===== src/rtl/pheap_level.sv =====
// pheap_level: one level (LEVEL >= 2) of a pipelined heap.
// Holds 2^(LEVEL-1) nodes. Each command from the upstream level takes two
// cycles: an IDLE cycle that latches the command (done=WAIT) and an EXEC
// cycle that reads the children from the next level, computes the new node
// value, and forwards work downstream.
// Entry layout, MSB first: {active, capacity[LEVELS-1:0], key[7:0], value[7:0]}.
// Ports:
//   clk, rst                    clock; asynchronous active-low reset
//   start, op, in, addr         command from upstream (op: 0=LEQ 1=DEQ 2=ENQ_DEQ)
//   raddrTop -> rTopL, rTopR    node pair read port for upstream, with write bypass
//   raddrBot <- rBotL, rBotR    children pair read from the next level
//   done, endPos, out           status (0=DONE 1=WAIT 2=NEXT_LEVEL), chosen child,
//                               and the kv pushed to the next level
module pheap_level #(
  parameter int unsigned LEVEL  = 2,
  parameter bit          LAST   = 1'b0,
  parameter int unsigned LEVELS = 3,
  localparam int unsigned KEY_W = 8,
  localparam int unsigned VAL_W = 8,
  localparam int unsigned KV_W  = KEY_W + VAL_W,
  localparam int unsigned CAP_W = LEVELS,
  localparam int unsigned ENT_W = 1 + CAP_W + KV_W,
  localparam int unsigned AW    = LEVEL - 1,
  localparam int unsigned PW    = (LEVEL > 2) ? LEVEL - 2 : 1
) (
  input  logic             clk,
  input  logic             rst,
  input  logic             start,
  input  logic [1:0]       op,
  input  logic [KV_W-1:0]  in,
  input  logic [AW-1:0]    addr,
  input  logic [PW-1:0]    raddrTop,
  output logic [ENT_W-1:0] rTopL,
  output logic [ENT_W-1:0] rTopR,
  output logic [AW-1:0]    raddrBot,
  input  logic [ENT_W-1:0] rBotL,
  input  logic [ENT_W-1:0] rBotR,
  output logic [1:0]       done,
  output logic             endPos,
  output logic [KV_W-1:0]  out
);

  localparam int unsigned NODES    = 2 ** AW;
  localparam int unsigned CAP_INIT = (2 ** (LEVELS - LEVEL + 1)) - 1;

  localparam logic [1:0] OP_LEQ     = 2'd0;
  localparam logic [1:0] OP_DEQ     = 2'd1;
  localparam logic [1:0] OP_ENQ_DEQ = 2'd2;

  localparam logic [1:0] DONE       = 2'd0;
  localparam logic [1:0] WAIT       = 2'd1;
  localparam logic [1:0] NEXT_LEVEL = 2'd2;

  localparam logic [0:0] S_IDLE = 1'b0;
  localparam logic [0:0] S_EXEC = 1'b1;

  localparam logic [KV_W-1:0]  KV_EMPTY = '0;
  localparam logic [ENT_W-1:0] RST_ENT  = {1'b0, CAP_W'(CAP_INIT), KV_EMPTY};

  // Entry field accessors
  function automatic logic ent_act(input logic [ENT_W-1:0] e);
    return e[ENT_W-1];
  endfunction

  function automatic logic [CAP_W-1:0] ent_cap(input logic [ENT_W-1:0] e);
    return e[KV_W +: CAP_W];
  endfunction

  function automatic logic [KV_W-1:0] ent_kv(input logic [ENT_W-1:0] e);
    return e[KV_W-1:0];
  endfunction

  function automatic logic [KEY_W-1:0] kv_key(input logic [KV_W-1:0] kv);
    return kv[KV_W-1 -: KEY_W];
  endfunction

  logic [0:0]       state_q, state_d;
  logic [1:0]       op_q;
  logic [KV_W-1:0]  in_q;
  logic [AW-1:0]    addr_q;
  logic [ENT_W-1:0] mem_q [NODES];

  logic             we_c;
  logic [ENT_W-1:0] wdata_c;
  logic [ENT_W-1:0] node_c;
  logic [ENT_W-1:0] bot_l_c, bot_r_c, child_c;
  logic             r_wins_c, any_child_c, in_ge_node_c, in_ge_child_c, cap_r_gt_c;
  logic [CAP_W-1:0] cap_dec_c, cap_inc_c;
  logic [AW-1:0]    top_idx_l_c, top_idx_r_c;

  // Read pair indices; at LEVEL 2 the cast drops raddrTop entirely
  assign top_idx_l_c = AW'({raddrTop, 1'b0});
  assign top_idx_r_c = AW'({raddrTop, 1'b1});

  // Upstream read port with same-cycle bypass of the node being written
  always_comb begin
    rTopL = mem_q[top_idx_l_c];
    rTopR = mem_q[top_idx_r_c];
    if (we_c && ((addr_q >> 1) == (top_idx_l_c >> 1))) begin
      if (addr_q[0]) rTopR = wdata_c;
      else           rTopL = wdata_c;
    end
  end

  // The last level has no children: treat them as inactive with capacity 0
  assign bot_l_c = LAST ? '0 : rBotL;
  assign bot_r_c = LAST ? '0 : rBotR;

  assign node_c = mem_q[addr_q];

  // Right child wins only when strictly greater; inactive loses to active
  assign r_wins_c    = ent_act(bot_r_c) &&
                       (!ent_act(bot_l_c) || (kv_key(ent_kv(bot_r_c)) > kv_key(ent_kv(bot_l_c))));
  assign child_c     = r_wins_c ? bot_r_c : bot_l_c;
  assign any_child_c = ent_act(bot_l_c) || ent_act(bot_r_c);

  // Incoming kv wins ties against stored or child keys
  assign in_ge_node_c  = !ent_act(node_c)  || (kv_key(in_q) >= kv_key(ent_kv(node_c)));
  assign in_ge_child_c = !ent_act(child_c) || (kv_key(in_q) >= kv_key(ent_kv(child_c)));

  assign cap_r_gt_c = ent_cap(bot_r_c) > ent_cap(bot_l_c);
  assign cap_dec_c  = (ent_cap(node_c) == '0) ? '0 : ent_cap(node_c) - CAP_W'(1);
  assign cap_inc_c  = ent_cap(node_c) + CAP_W'(1);

  // State register
  always_ff @(posedge clk or negedge rst) begin
    if (!rst) state_q <= S_IDLE;
    else      state_q <= state_d;
  end

  // Next state, outputs and write data
  always_comb begin
    state_d  = state_q;
    done     = DONE;
    endPos   = 1'b0;
    out      = KV_EMPTY;
    raddrBot = '0;
    we_c     = 1'b0;
    wdata_c  = node_c;
    case (state_q)
      S_IDLE: begin
        if (start && rst) begin
          done    = WAIT;
          state_d = S_EXEC;
        end
      end
      S_EXEC: begin
        state_d  = S_IDLE;
        raddrBot = addr_q;
        we_c     = 1'b1;
        case (op_q)
          OP_LEQ: begin
            if (!ent_act(node_c)) begin
              wdata_c = {1'b1, ent_cap(node_c) - CAP_W'(1), in_q};
            end else begin
              wdata_c = {1'b1, cap_dec_c, in_ge_node_c ? in_q : ent_kv(node_c)};
              endPos  = cap_r_gt_c;
              if (!LAST) begin
                done = NEXT_LEVEL;
                out  = in_ge_node_c ? ent_kv(node_c) : in_q;
              end
            end
          end
          OP_DEQ: begin
            if (!any_child_c) begin
              wdata_c = {1'b0, cap_inc_c, KV_EMPTY};
            end else begin
              wdata_c = {1'b1, cap_inc_c, ent_kv(child_c)};
              endPos  = r_wins_c;
              done    = NEXT_LEVEL;
            end
          end
          OP_ENQ_DEQ: begin
            if (in_ge_child_c) begin
              wdata_c = {1'b1, ent_cap(node_c), in_q};
            end else begin
              wdata_c = {1'b1, ent_cap(node_c), ent_kv(child_c)};
              endPos  = r_wins_c;
              out     = in_q;
              done    = NEXT_LEVEL;
            end
          end
          default: we_c = 1'b0;
        endcase
      end
      default: state_d = S_IDLE;
    endcase
  end

  // Command latch
  always_ff @(posedge clk or negedge rst) begin
    if (!rst) begin
      op_q   <= OP_LEQ;
      in_q   <= KV_EMPTY;
      addr_q <= '0;
    end else if ((state_q == S_IDLE) && start) begin
      op_q   <= op;
      in_q   <= in;
      addr_q <= addr;
    end
  end

  // Node storage; written only at the edge that ends EXEC
  always_ff @(posedge clk or negedge rst) begin
    if (!rst) begin
      for (int i = 0; i < NODES; i++) mem_q[i] <= RST_ENT;
    end else if (we_c) begin
      mem_q[addr_q] <= wdata_c;
    end
  end

endmodule


===== config.mk =====
export PLATFORM = asap7
export DESIGN_NAME = pheap_level
export DESIGN_NICKNAME = d
export VERILOG_FILES = /design/src/rtl/pheap_level.sv
export SDC_FILE = /design/constraint.sdc
export NUM_CORES = 1
export LEC_CHECK = 0
export CORE_ASPECT_RATIO = 1.25
export CORE_MARGIN = 1.2
export CORE_UTILIZATION = 50
export CORNER = BC
export DETAILED_ROUTE_END_ITERATION = 7
export DONT_BUFFER_PORTS = 1
export PLACE_DENSITY = 0.68
export SLEW_MARGIN = 20
export SYNTH_ARGS = -nofsm -noshare
export SYNTH_HDL_FRONTEND = slang
export SYNTH_SLANG_ARGS = --single-unit

===== constraint.sdc =====
# times in ps, capacitances in fF
create_clock -name clk -period 730 [get_ports clk]
set_input_delay 73 -clock clk [delete_from_list [all_inputs] [get_ports clk]]
set_output_delay 73 -clock clk [all_outputs]
set_load 2 [all_outputs]

==> results by group, run 1 <==
Global routing
  – First-pass GRT wire length: about 3000 um
  – GRT Max-Usage Layer: M2
  – Vias in the first global route: 5651
  – Total track usage: 0.1015
  – Largest net degree at the start of global routing: 62
  – M4 Track Usage GR: 0.03655
  – GR Layer Usage M2: 0.2300
  – GRT Residual Overflow: 0
  – GR Util M3: 0.1963

Placed design
  – PortBufs: 0
  – GPL Wtd Cong: between 0.5 and 0.6
  – Post-DP HPWL: 1509 um

STA
  – Worst Skew: 2.925 ps
  – Relative slew slack: 0.2371
  – Fin Setup TNS: 0 ps
  – Unrepaired setup endpoints after global routing: false
  – Fin. max-slew vios: 0
  – # setup viols final: 0
  – Worst-margin pin slew: 244.1 ps
  – Period Utilization, post-route: 0.8003
  – Max Clock Freq: around 1700 MHz
  – Final Hold Viols: 0
  – Clock period minus worst slack: 584.2 ps

Synthesis
  – Area contributors post-synth: DFFASRHQNx1 28%, OA21x2 9.2%, AO21x1 9.2%
  – Seq/Total Area, Yosys: 0.2768
  – Synthesized area per cell: between 0.1 and 0.15 um^2
  – Synthesis warning total: 1
  – Biggest area consumer among synthesized cells: DFFASRHQNx1
  – Synth async-reset ratio: 1.000
  – Cell Area, Synth: approximately 82 um^2
  – Yosys cell types: 36
  – Synth top area share: 0.2768
  – Number of synthesized register bits: 60
  – Most used flip-flop cell after synthesis: DFFASRHQNx1
  – Syn Inst Count: 666

Critical path
  – Slowest cell on crit path: AND4x1
  – Critical path capture point type: output port
  – CP dominant cell by count: AO21x1
  – Worst Setup Start Kind: input port
  – Required time worst endpoint: 657 ps
  – Critical path type: in -> out
  – R2R setup slack: between 300 and 400 ps
  – Crit-path cells: XOR2x2 -> AO21x1 -> OR3x1 -> AOI211x1 -> OAI21x1 -> AO21x1 -> AOI21x1 -> AND4x1 -> AO211x2 -> AO21x1 -> OAI22x1
  – Largest stage delay on the critical path: roughly 65 ps
  – Critical-path maximum fanout: 27
  – CP arrival: 511 ps

Clocking
  – Post_cts resized: 0
  – CTS max path bufs: 2
  – Postcts setup bufs: 0
  – CTS tree: built
  – H-Tree Depth: 3
  – Hold_buf cts: 0
  – Clock tree sinks: 60
  – Clk slew on worst S/H paths: roughly 16 ps
  – Clk root buf: BUFx4
  – TritonCTS buffer count: 9
  – Worst-Skew Late Latency: roughly 47 ps

Floorplanning
  – Chip width: 13.87 um
  – I/O pins: 123
  – Row cnt: 52
  – Chip Height: between 15 and 20 um
  – Core area: 160.0 um^2
  – Die area: roughly 230 um^2
  – Initial core utilization: 0.5136

Drt
  – Wire length per cell: 2.483 um
  – DR vias: 6475
  – Post-DR vias/cell: 8.186
  – Antenna-violating nets left: 0
  – DRT Pass-1 Iters: 4
  – DRT Wirelength: 1964 um
  – Initial DRC Count: 136
  – # DRC: 0

Run
  – Max_cap viols: 0

Worst hold path
  – HP Class: in -> async

Power
  – Worst IR Drop VDD: 0.001425 V
  – Lkg Pwr: 45.06 nW
  – Tot Pwr: approximately 0.69 mW
  – PwrDens: a little over 8000 nW/um^2

Final layout
  – Area grow syn2layout: 3.372%
  – Nets: roughly 750
  – ANT cells: 0
  – Share of layout cells above drive strength 1: 0.3304

Status
  – Status: finished, final reports clean
## cell usage after synthesis, types with 4 or more instances
cell type,number
AND2x2,60
AND3x1,9
AND4x1,5
AO211x2,4
AO21x1,86
AO221x1,17
AOI21x1,18
AOI22x1,9
BUFx2,44
BUFx3,6
BUFx6f,4
DFFASRHQNx1,60
INVx1,36
MAJx2,14
NAND2x1,62
NOR2x1,25
NOR3x1,4
OA211x2,40
OA21x2,74
OAI21x1,9
OAI22x1,15
OR2x2,8
OR3x1,34
XOR2x2,5
## power by group
part	total (mW)	internal (mW)	switching, mW
clock network	0.0957	0.0445	0.0512
logic	0.379	0.183	0.195
registers	0.212	0.172	0.0398
## path summary, 6_finish.rpt
path                                  startpoint                    end  cells after the start
max reg2reg                   addr_q$_DFFE_PN0P_  mem_q[24]$_DFFE_PN0P_                     11
min reg2reg                mem_q[16]$_DFFE_PN1P_  mem_q[16]$_DFFE_PN1P_                      1
min                                          rst  mem_q[29]$_DFFE_PN0P_                      0
min in group clk                           in[1]    in_q[1]$_DFFE_PN0P_                      1
max                                    rBotL[14]                 out[5]                     11
max in group asynchronous                    rst  mem_q[16]$_DFFE_PN1P_                      0
## cells by family (layout without fill, tap and decap cells)
group | after synthesis | after routing | synth area share
xor gates and xnor gates | 8 | 8 | 0.01579
adders and majority gates | 14 | 14 | 0.02236
DFF | 60 | 60 | 0.2768
and+or+nand+nor | 211 | 211 | 0.2311
other | 1 | 60 | 0.0005324
buffers and inverters | 93 | 55 | 0.07649
AOI/OAI and AO/OA | 279 | 279 | 0.3769
## metrics by stage
stage	cells	area, um^2	hold WS, ps	setup WS [ps]	utilization
after floorplan	725	84.74	41.24	299.8	-
after global placement	775	83.28	42.22	157.0	0.5206
after detailed placement	775	83.28	43.25	156.4	0.5206
after CTS	791	84.93	5.740	155.5	0.5309
after global routing	791	84.93	4.660	133.4	0.5309
final	791	84.93	8.741	145.8	0.5309
## metal layers
layer / routed length [um] / part of all wire / vias up
M7: 0 / 0 / -
M6: 0 / 0 / 0
M5: 90 / 0.046 / 0
M4: 229 / 0.12 / 81
M3: 922 / 0.47 / 502
M2: 721 / 0.37 / 3547
M1: - / - / 2345
## area by class of cell
class / instances / area, um^2
clock buffers: 11 / 1.225
repair buffers: 1 / 0.08748
fillers: 878 / 75.04
well taps: 104 / 3.033
tie cells: 60 / 2.624
inverters: 38 / 1.706
multi-input cells: 512 / 53.09
flip-flops and latches: 60 / 22.74
clock inverters: 5 / 0.4228
## layout by cell type (no fill, tap or decap), drive strengths merged, types with 12 or more instances in the layout
cell type,synthesis,final
OA211,40,40
OR3,34,34
AO221,17,17
DFFASRHQN,60,60
MAJ,14,14
AOI21,18,18
AND2,60,60
AO21,86,86
OA21,74,74
INV,38,43
BUF,55,12
TIEHI,1,60
OAI22,15,15
NAND2,63,63
NOR2,25,25
## sequential cells by signal, summed over array words and instances (netlist names)
register / flops
state_q: 1
in_q: 16
op_q: 2
mem_q: 40
addr_q: 1
## worst max-delay path: cells and delay by family
kind             cells  cell delay [ps]
AND/OR/NAND/NOR      2               87
XOR/XNOR             1               19
AO/OA/AOI/OAI        8              313
(Power assumes the default switching activity.)
==> inputs of run 2 (changes only) <==
- clock period: 730 -> 555 ps (I/O delays scaled with it)
==> results by group, run 2 (synthesis results as in run 1) <==
Drt
  – Initial DRC Count: between 150 and 200
  – # DRC: 0
  – Wire length per cell: 2.588 um
  – DRT Wirelength: 2060 um
  – DR vias: 6516
  – DRT Pass-1 Iters: 4
  – Antenna-violating nets left: 0
  – Post-DR vias/cell: 8.186

Clocking
  – Hold_buf cts: 1
  – Clock tree sinks: 60
  – Post_cts resized: 0
  – Clk slew on worst S/H paths: 16 ps
  – H-Tree Depth: 3
  – Clk root buf: BUFx4
  – CTS tree: built
  – TritonCTS buffer count: 9
  – CTS max path bufs: 2
  – Postcts setup bufs: 0
  – Worst-Skew Late Latency: 47 ps

STA
  – # setup viols final: 0
  – Worst setup margin: 52.75 ps
  – Clock period minus worst slack: 502.3 ps
  – Fin Setup TNS: 0 ps
  – Relative slew slack: 0.2328
  – Unrepaired setup endpoints after global routing: false
  – Max Clock Freq: 1991 MHz
  – Final Hold Viols: 0
  – Worst Skew: ~2.9 ps
  – Fin. max-slew vios: 0
  – Worst-margin pin slew: between 200 and 250 ps
  – Period Utilization, post-route: 0.9050

Power
  – Worst IR Drop VDD: about 0.0020 V
  – Lkg Pwr: 45.95 nW
  – PwrDens: 11020 nW/um^2

Critical path
  – R2R setup slack: between 150 and 200 ps
  – Reg-to-Reg Start: addr_q$_DFFE_PN0P_
  – Critical-path maximum fanout: 28
  – Critical path capture point type: output port
  – Required time worst endpoint: 500 ps
  – Worst reg2reg endpoint: mem_q[24]$_DFFE_PN0P_
  – CP arrival: 447 ps
  – Critical path type: reg -> out
  – Worst Reg-to-Reg Cells: 11
  – Worst Setup Start Kind: flip-flop

Global routing
  – Largest net degree at the start of global routing: 61
  – First-pass GRT wire length: 3116 um
  – GR Util M3: 0.2134
  – M4 Track Usage GR: 0.03519
  – Vias in the first global route: 5790
  – GRT Max-Usage Layer: M2
  – Total track usage: 0.1051
  – GRT Residual Overflow: 0
  – GR Layer Usage M2: 0.2369

Final layout
  – Top reg by flops: mem_q
  – Non-Filler Instances: around 800
  – Register Area: ~23 um^2
  – Multi-input logic area: 53.09 um^2
  – Layout fillers: 920
  – Regs by FF count: mem_q x40, in_q x16, op_q x2
  – Area grow syn2layout: 4.490%
  – Util after Layout: 0.5366
  – Max reg flops: 40
  – Nets: 750
  – ANT cells: 0
  – Share of layout cells above drive strength 1: 0.3353
  – Most frequent cells in the layout: 86 x AO21x1, 74 x OA21x2, 62 x NAND2x1
  – Commonest non-fill, non-tap cell in the layout: AO21x1

Worst hold path
  – Hold worst-path end: in_q[4]$_DFFE_PN0P_
  – Hold depth: 1
  – HP Class: in -> reg
  – Hold Path Origin: in[4]

Placed design
  – Placed Cells: 779
  – Post-DP HPWL: ~1600 um
  – Dpl ws: between 60 and 70 ps
  – PortBufs: 0
  – GPL Wtd Cong: 0.5803

Floorplanning
  – Initial core utilization: 0.5136
  – Core area: around 160 um^2
  – Row cnt: 52
  – Die area: 232.0 um^2
  – Chip width: approximately 14 um
  – I/O pins: 123
  – Chip Height: 16.73 um

Status
  – Status: finished, final reports clean

Run
  – Max_cap viols: 0
## run 2: cell count changes in the layout (fill, tap and decap cells not counted)
cell	before	now
BUFx2	1	2
INVx5	2	1
BUFx12	1	3
BUFx3	1	5
INVx3	4	1
BUFx8	0	2
## run 2: how the worst max path moves through the flow
| stage | start | to | slack, ps | cells past startpoint |
|---|---|---|---|---|
| finish | addr_q$_DFFE_PN0P_ | rTopL[4] | 53 | 11 |
| global route | addr_q$_DFFE_PN0P_ | rTopL[4] | 44 | 11 |
| CTS | addr_q$_DFFE_PN0P_ | rTopL[4] | 60 | 11 |
| detailed placement | rBotL[14] | out[7] | 70 | 12 |
| global placement | rBotL[14] | out[7] | 73 | 12 |
| floorplan | rBotR[9] | rTopL[11] | 160 | 14 |
## run 2: per-layer routing
metal  part of all wire  wire (um)
M5                0.035         73
M2                 0.37        752
M7                    0          0
M3                 0.49       1009
M4                 0.11        224
M6                    0          0
## run 2: area by class of cell
class,instances,share of cell area
multi-input cells,512,0.6184
well taps,104,0.03533
tie cells,60,0.03057
clock buffers,15,0.02378
clock inverters,1,0.001189
repair buffers,6,0.005944
flip-flops and latches,60,0.2649
inverters,38,0.01987
## run 2: power by group
group          internal, mW  switching, mW  total, mW  leakage, nW
clock                0.0945         0.0645      0.159         1.80
sequential            0.227         0.0539      0.281         7.20
combinational         0.242          0.263      0.506         37.0
## run 2: critical path: stages, from the launching register on
cell and delay (ps):
DFFASRHQNx1 83, INVx3 27, BUFx3 37, AOI21x1 29, MAJx2 27, NAND2x1 9
AO221x1 37, NAND2x2 47, NAND2x1 9, OA211x2 29, OR3x1 24, OA21x2 22
## run 2: through the flow
stage | instance area, um^2 | power [mW] | hold slack [ps]
2_1_floorplan | 84.74 | 0.7475 | 29.71
3_3_place_gp | 83.63 | 0.7746 | 42.32
3_5_place_dp | 83.63 | 0.7836 | 43.15
4_1_cts | 85.85 | 0.9450 | 6.463
5_1_grt | 85.85 | 0.9762 | 5.226
6_report | 85.85 | 0.9459 | 7.368
==> inputs of run 3 (changes only) <==
- PLACE_DENSITY: 0.68 -> 0.7
- clock period: 555 -> 440 ps (I/O delays scaled with it)
==> results by group, run 3 (synthesis results as in run 1) <==
Power
  – Worst IR Drop VDD: around 0.0022 V
  – Lkg Pwr: 48.49 nW
  – Tot Pwr: 1.200 mW
  – PwrDens: 13540 nW/um^2

Floorplanning
  – Chip Height: around 17 um
  – Chip width: 13.87 um
  – Die area: approximately 230 um^2
  – Initial core utilization: 0.5136
  – I/O pins: 123
  – Row cnt: 52
  – Core area: between 150 and 200 um^2

Global routing
  – Vias in the first global route: between 6000 and 7000
  – Total track usage: 0.1065
  – First-pass GRT wire length: between 3000 and 4000 um
  – Largest net degree at the start of global routing: 61
  – GRT Residual Overflow: 0

STA
  – Fin Setup TNS: 0 ps
  – Unrepaired setup endpoints after global routing: false
  – Worst setup margin: 7.917 ps
  – Fin. max-slew vios: 0
  – Worst Skew: just under 3 ps
  – Period Utilization, post-route: 0.9820
  – Relative slew slack: 0.2604
  – Worst-margin pin slew: 236.7 ps
  – Worst hold slack: 2.630 ps
  – Clock period minus worst slack: roughly 430 ps
  – Max Clock Freq: 2314 MHz
  – # setup viols final: 0
  – Final Hold Viols: 0

Critical path
  – Slowest cell on crit path: DFFASRHQNx1
  – Critical path capture point type: output port
  – Critical-path maximum fanout: 9
  – Largest stage delay on the critical path: 53 ps
  – Crit-path cells: BUFx6f -> AND2x2 -> AO21x1 -> MAJx2 -> MAJx2 -> MAJx2 -> AO221x1 -> NAND2x2 -> BUFx6f -> NAND2x1 -> OA211x2 -> OR3x1 -> OA21x2
  – CP dominant cell by count: MAJx2
  – Worst path buffer plus inverter count: 2
  – Required time worst endpoint: 396 ps
  – Worst Setup Start Kind: flip-flop
  – Critical path type: reg -> out
  – Largest delay share family, worst path: compound AO/OA/AOI/OAI gates
  – CP arrival: ~390 ps

Placed design
  – PortBufs: 0
  – Placed Cells: 789
  – Placed inst area: 84.56 um^2
  – Dpl ws: approximately 28 ps
  – GPL Wtd Cong: 0.6115
  – Post-DP HPWL: ~1600 um

Final layout
  – Max reg flops: 40
  – Regs by FF count: mem_q x40, in_q x16, op_q x2
  – Area grow syn2layout: 7.897%
  – ANT cells: 0
  – Non-Filler Instances: 831
  – Nets: 785
  – Util after Layout: 0.5541
  – Share of layout cells above drive strength 1: 0.3659
  – Top reg by flops: mem_q
  – Most frequent cells in the layout: 86 x AO21x1, 74 x OA21x2, 63 x NAND2x1
  – Post-Layout Inst Area: slightly below 90 um^2
  – Commonest non-fill, non-tap cell in the layout: AO21x1
  – Layout fillers: 848

Drt
  – DR vias: 6653
  – Post-DR vias/cell: around 8.0
  – M4 wire length: ~230 um
  – Initial DRC Count: 217
  – Wire length per cell: 2.493 um
  – WL M3: 1016 um
  – DRT Wirelength: 2072 um
  – Antenna-violating nets left: 0
  – # DRC: 0
  – DRT Pass-1 Iters: 4
  – M2 Routed Length: between 700 and 800 um

Status
  – Status: finished, final reports clean

Clocking
  – H-Tree Depth: 3
  – Worst-Skew Late Latency: 47 ps
  – CTS tree: built
  – Clk root buf: BUFx4
  – Clk slew on worst S/H paths: 16 ps
  – CTS max path bufs: 2
  – TritonCTS buffer count: 9
  – Clock tree sinks: 60

Run
  – Max_cap viols: 0

Worst hold path
  – HP Class: in -> reg
## run 3: changes by cell type in the layout (fill, tap and decap cells not counted), sizes merged
cell / delta
NAND2: +1
BUF: +33
INV: +1
## run 3: worst paths after layout
| path | startpoint | endpoint | slack (ps) | cells past startpoint |
|---|---|---|---|---|
| hold reg to reg | mem_q[36]$_DFFE_PN1P_ | mem_q[36]$_DFFE_PN1P_ | 44 | 1 |
| hold / removal | rst | state_q$_DFF_PN0_ | 3 | 1 |
| setup / recovery | addr_q$_DFFE_PN0P_ | rTopL[4] | 8 | 13 |
| min in group asynchronous | rst | mem_q[29]$_DFFE_PN0P_ | 38 | 1 |
| max in group asynchronous | rst | mem_q[16]$_DFFE_PN1P_ | 327 | 1 |
| setup reg to reg | addr_q$_DFFE_PN0P_ | mem_q[32]$_DFFE_PN0P_ | 94 | 11 |
## run 3: area by class of cell
| class | count | area (um^2) | share of cell area |
|---|---|---|---|
| clock buffer | 14 | 1.808 | 0.02039 |
| tap | 104 | 3.033 | 0.03421 |
| tie | 60 | 2.624 | 0.02961 |
| clock inverter | 2 | 0.1604 | 0.001809 |
| timing repair buffer | 40 | 3.397 | 0.03832 |
| sequential | 60 | 22.74 | 0.2566 |
| inverter | 38 | 1.706 | 0.01924 |
| multi-input combinational | 513 | 53.17 | 0.5998 |
## run 3: what timing repair did
| action | 4_1_cts | 5_1_grt |
|---|---|---|
| hold buffers | 21 | 0 |
| endpoints found under the setup margin | 30 | 25 |
| resized for setup | 0 | 1 |
| pin swaps | 1 | 1 |
| endpoints found under the hold margin | 80 | 0 |
| setup buffers | 2 | 2 |
| gates cloned | 1 | 0 |
## run 3: metal layers
layer | global-route usage | vias to the layer above | part of all wire
M1 | - | 2426 | -
M2 | 0.2383 | 3633 | 0.36
M3 | 0.2198 | 500 | 0.49
M4 | 0.03418 | 92 | 0.11
M5 | 0.02615 | 2 | 0.033
M6 | 0 | 0 | 0
M7 | 0 | - | 0
## run 3: where the power goes
group	switching (mW)	total [mW]	internal [mW]	leakage, nW
clock	0.0809	0.186	0.105	1.60
sequential	0.0665	0.353	0.286	7.20
combinational	0.343	0.662	0.319	39.7
total	0.490	1.20	0.710	48.5
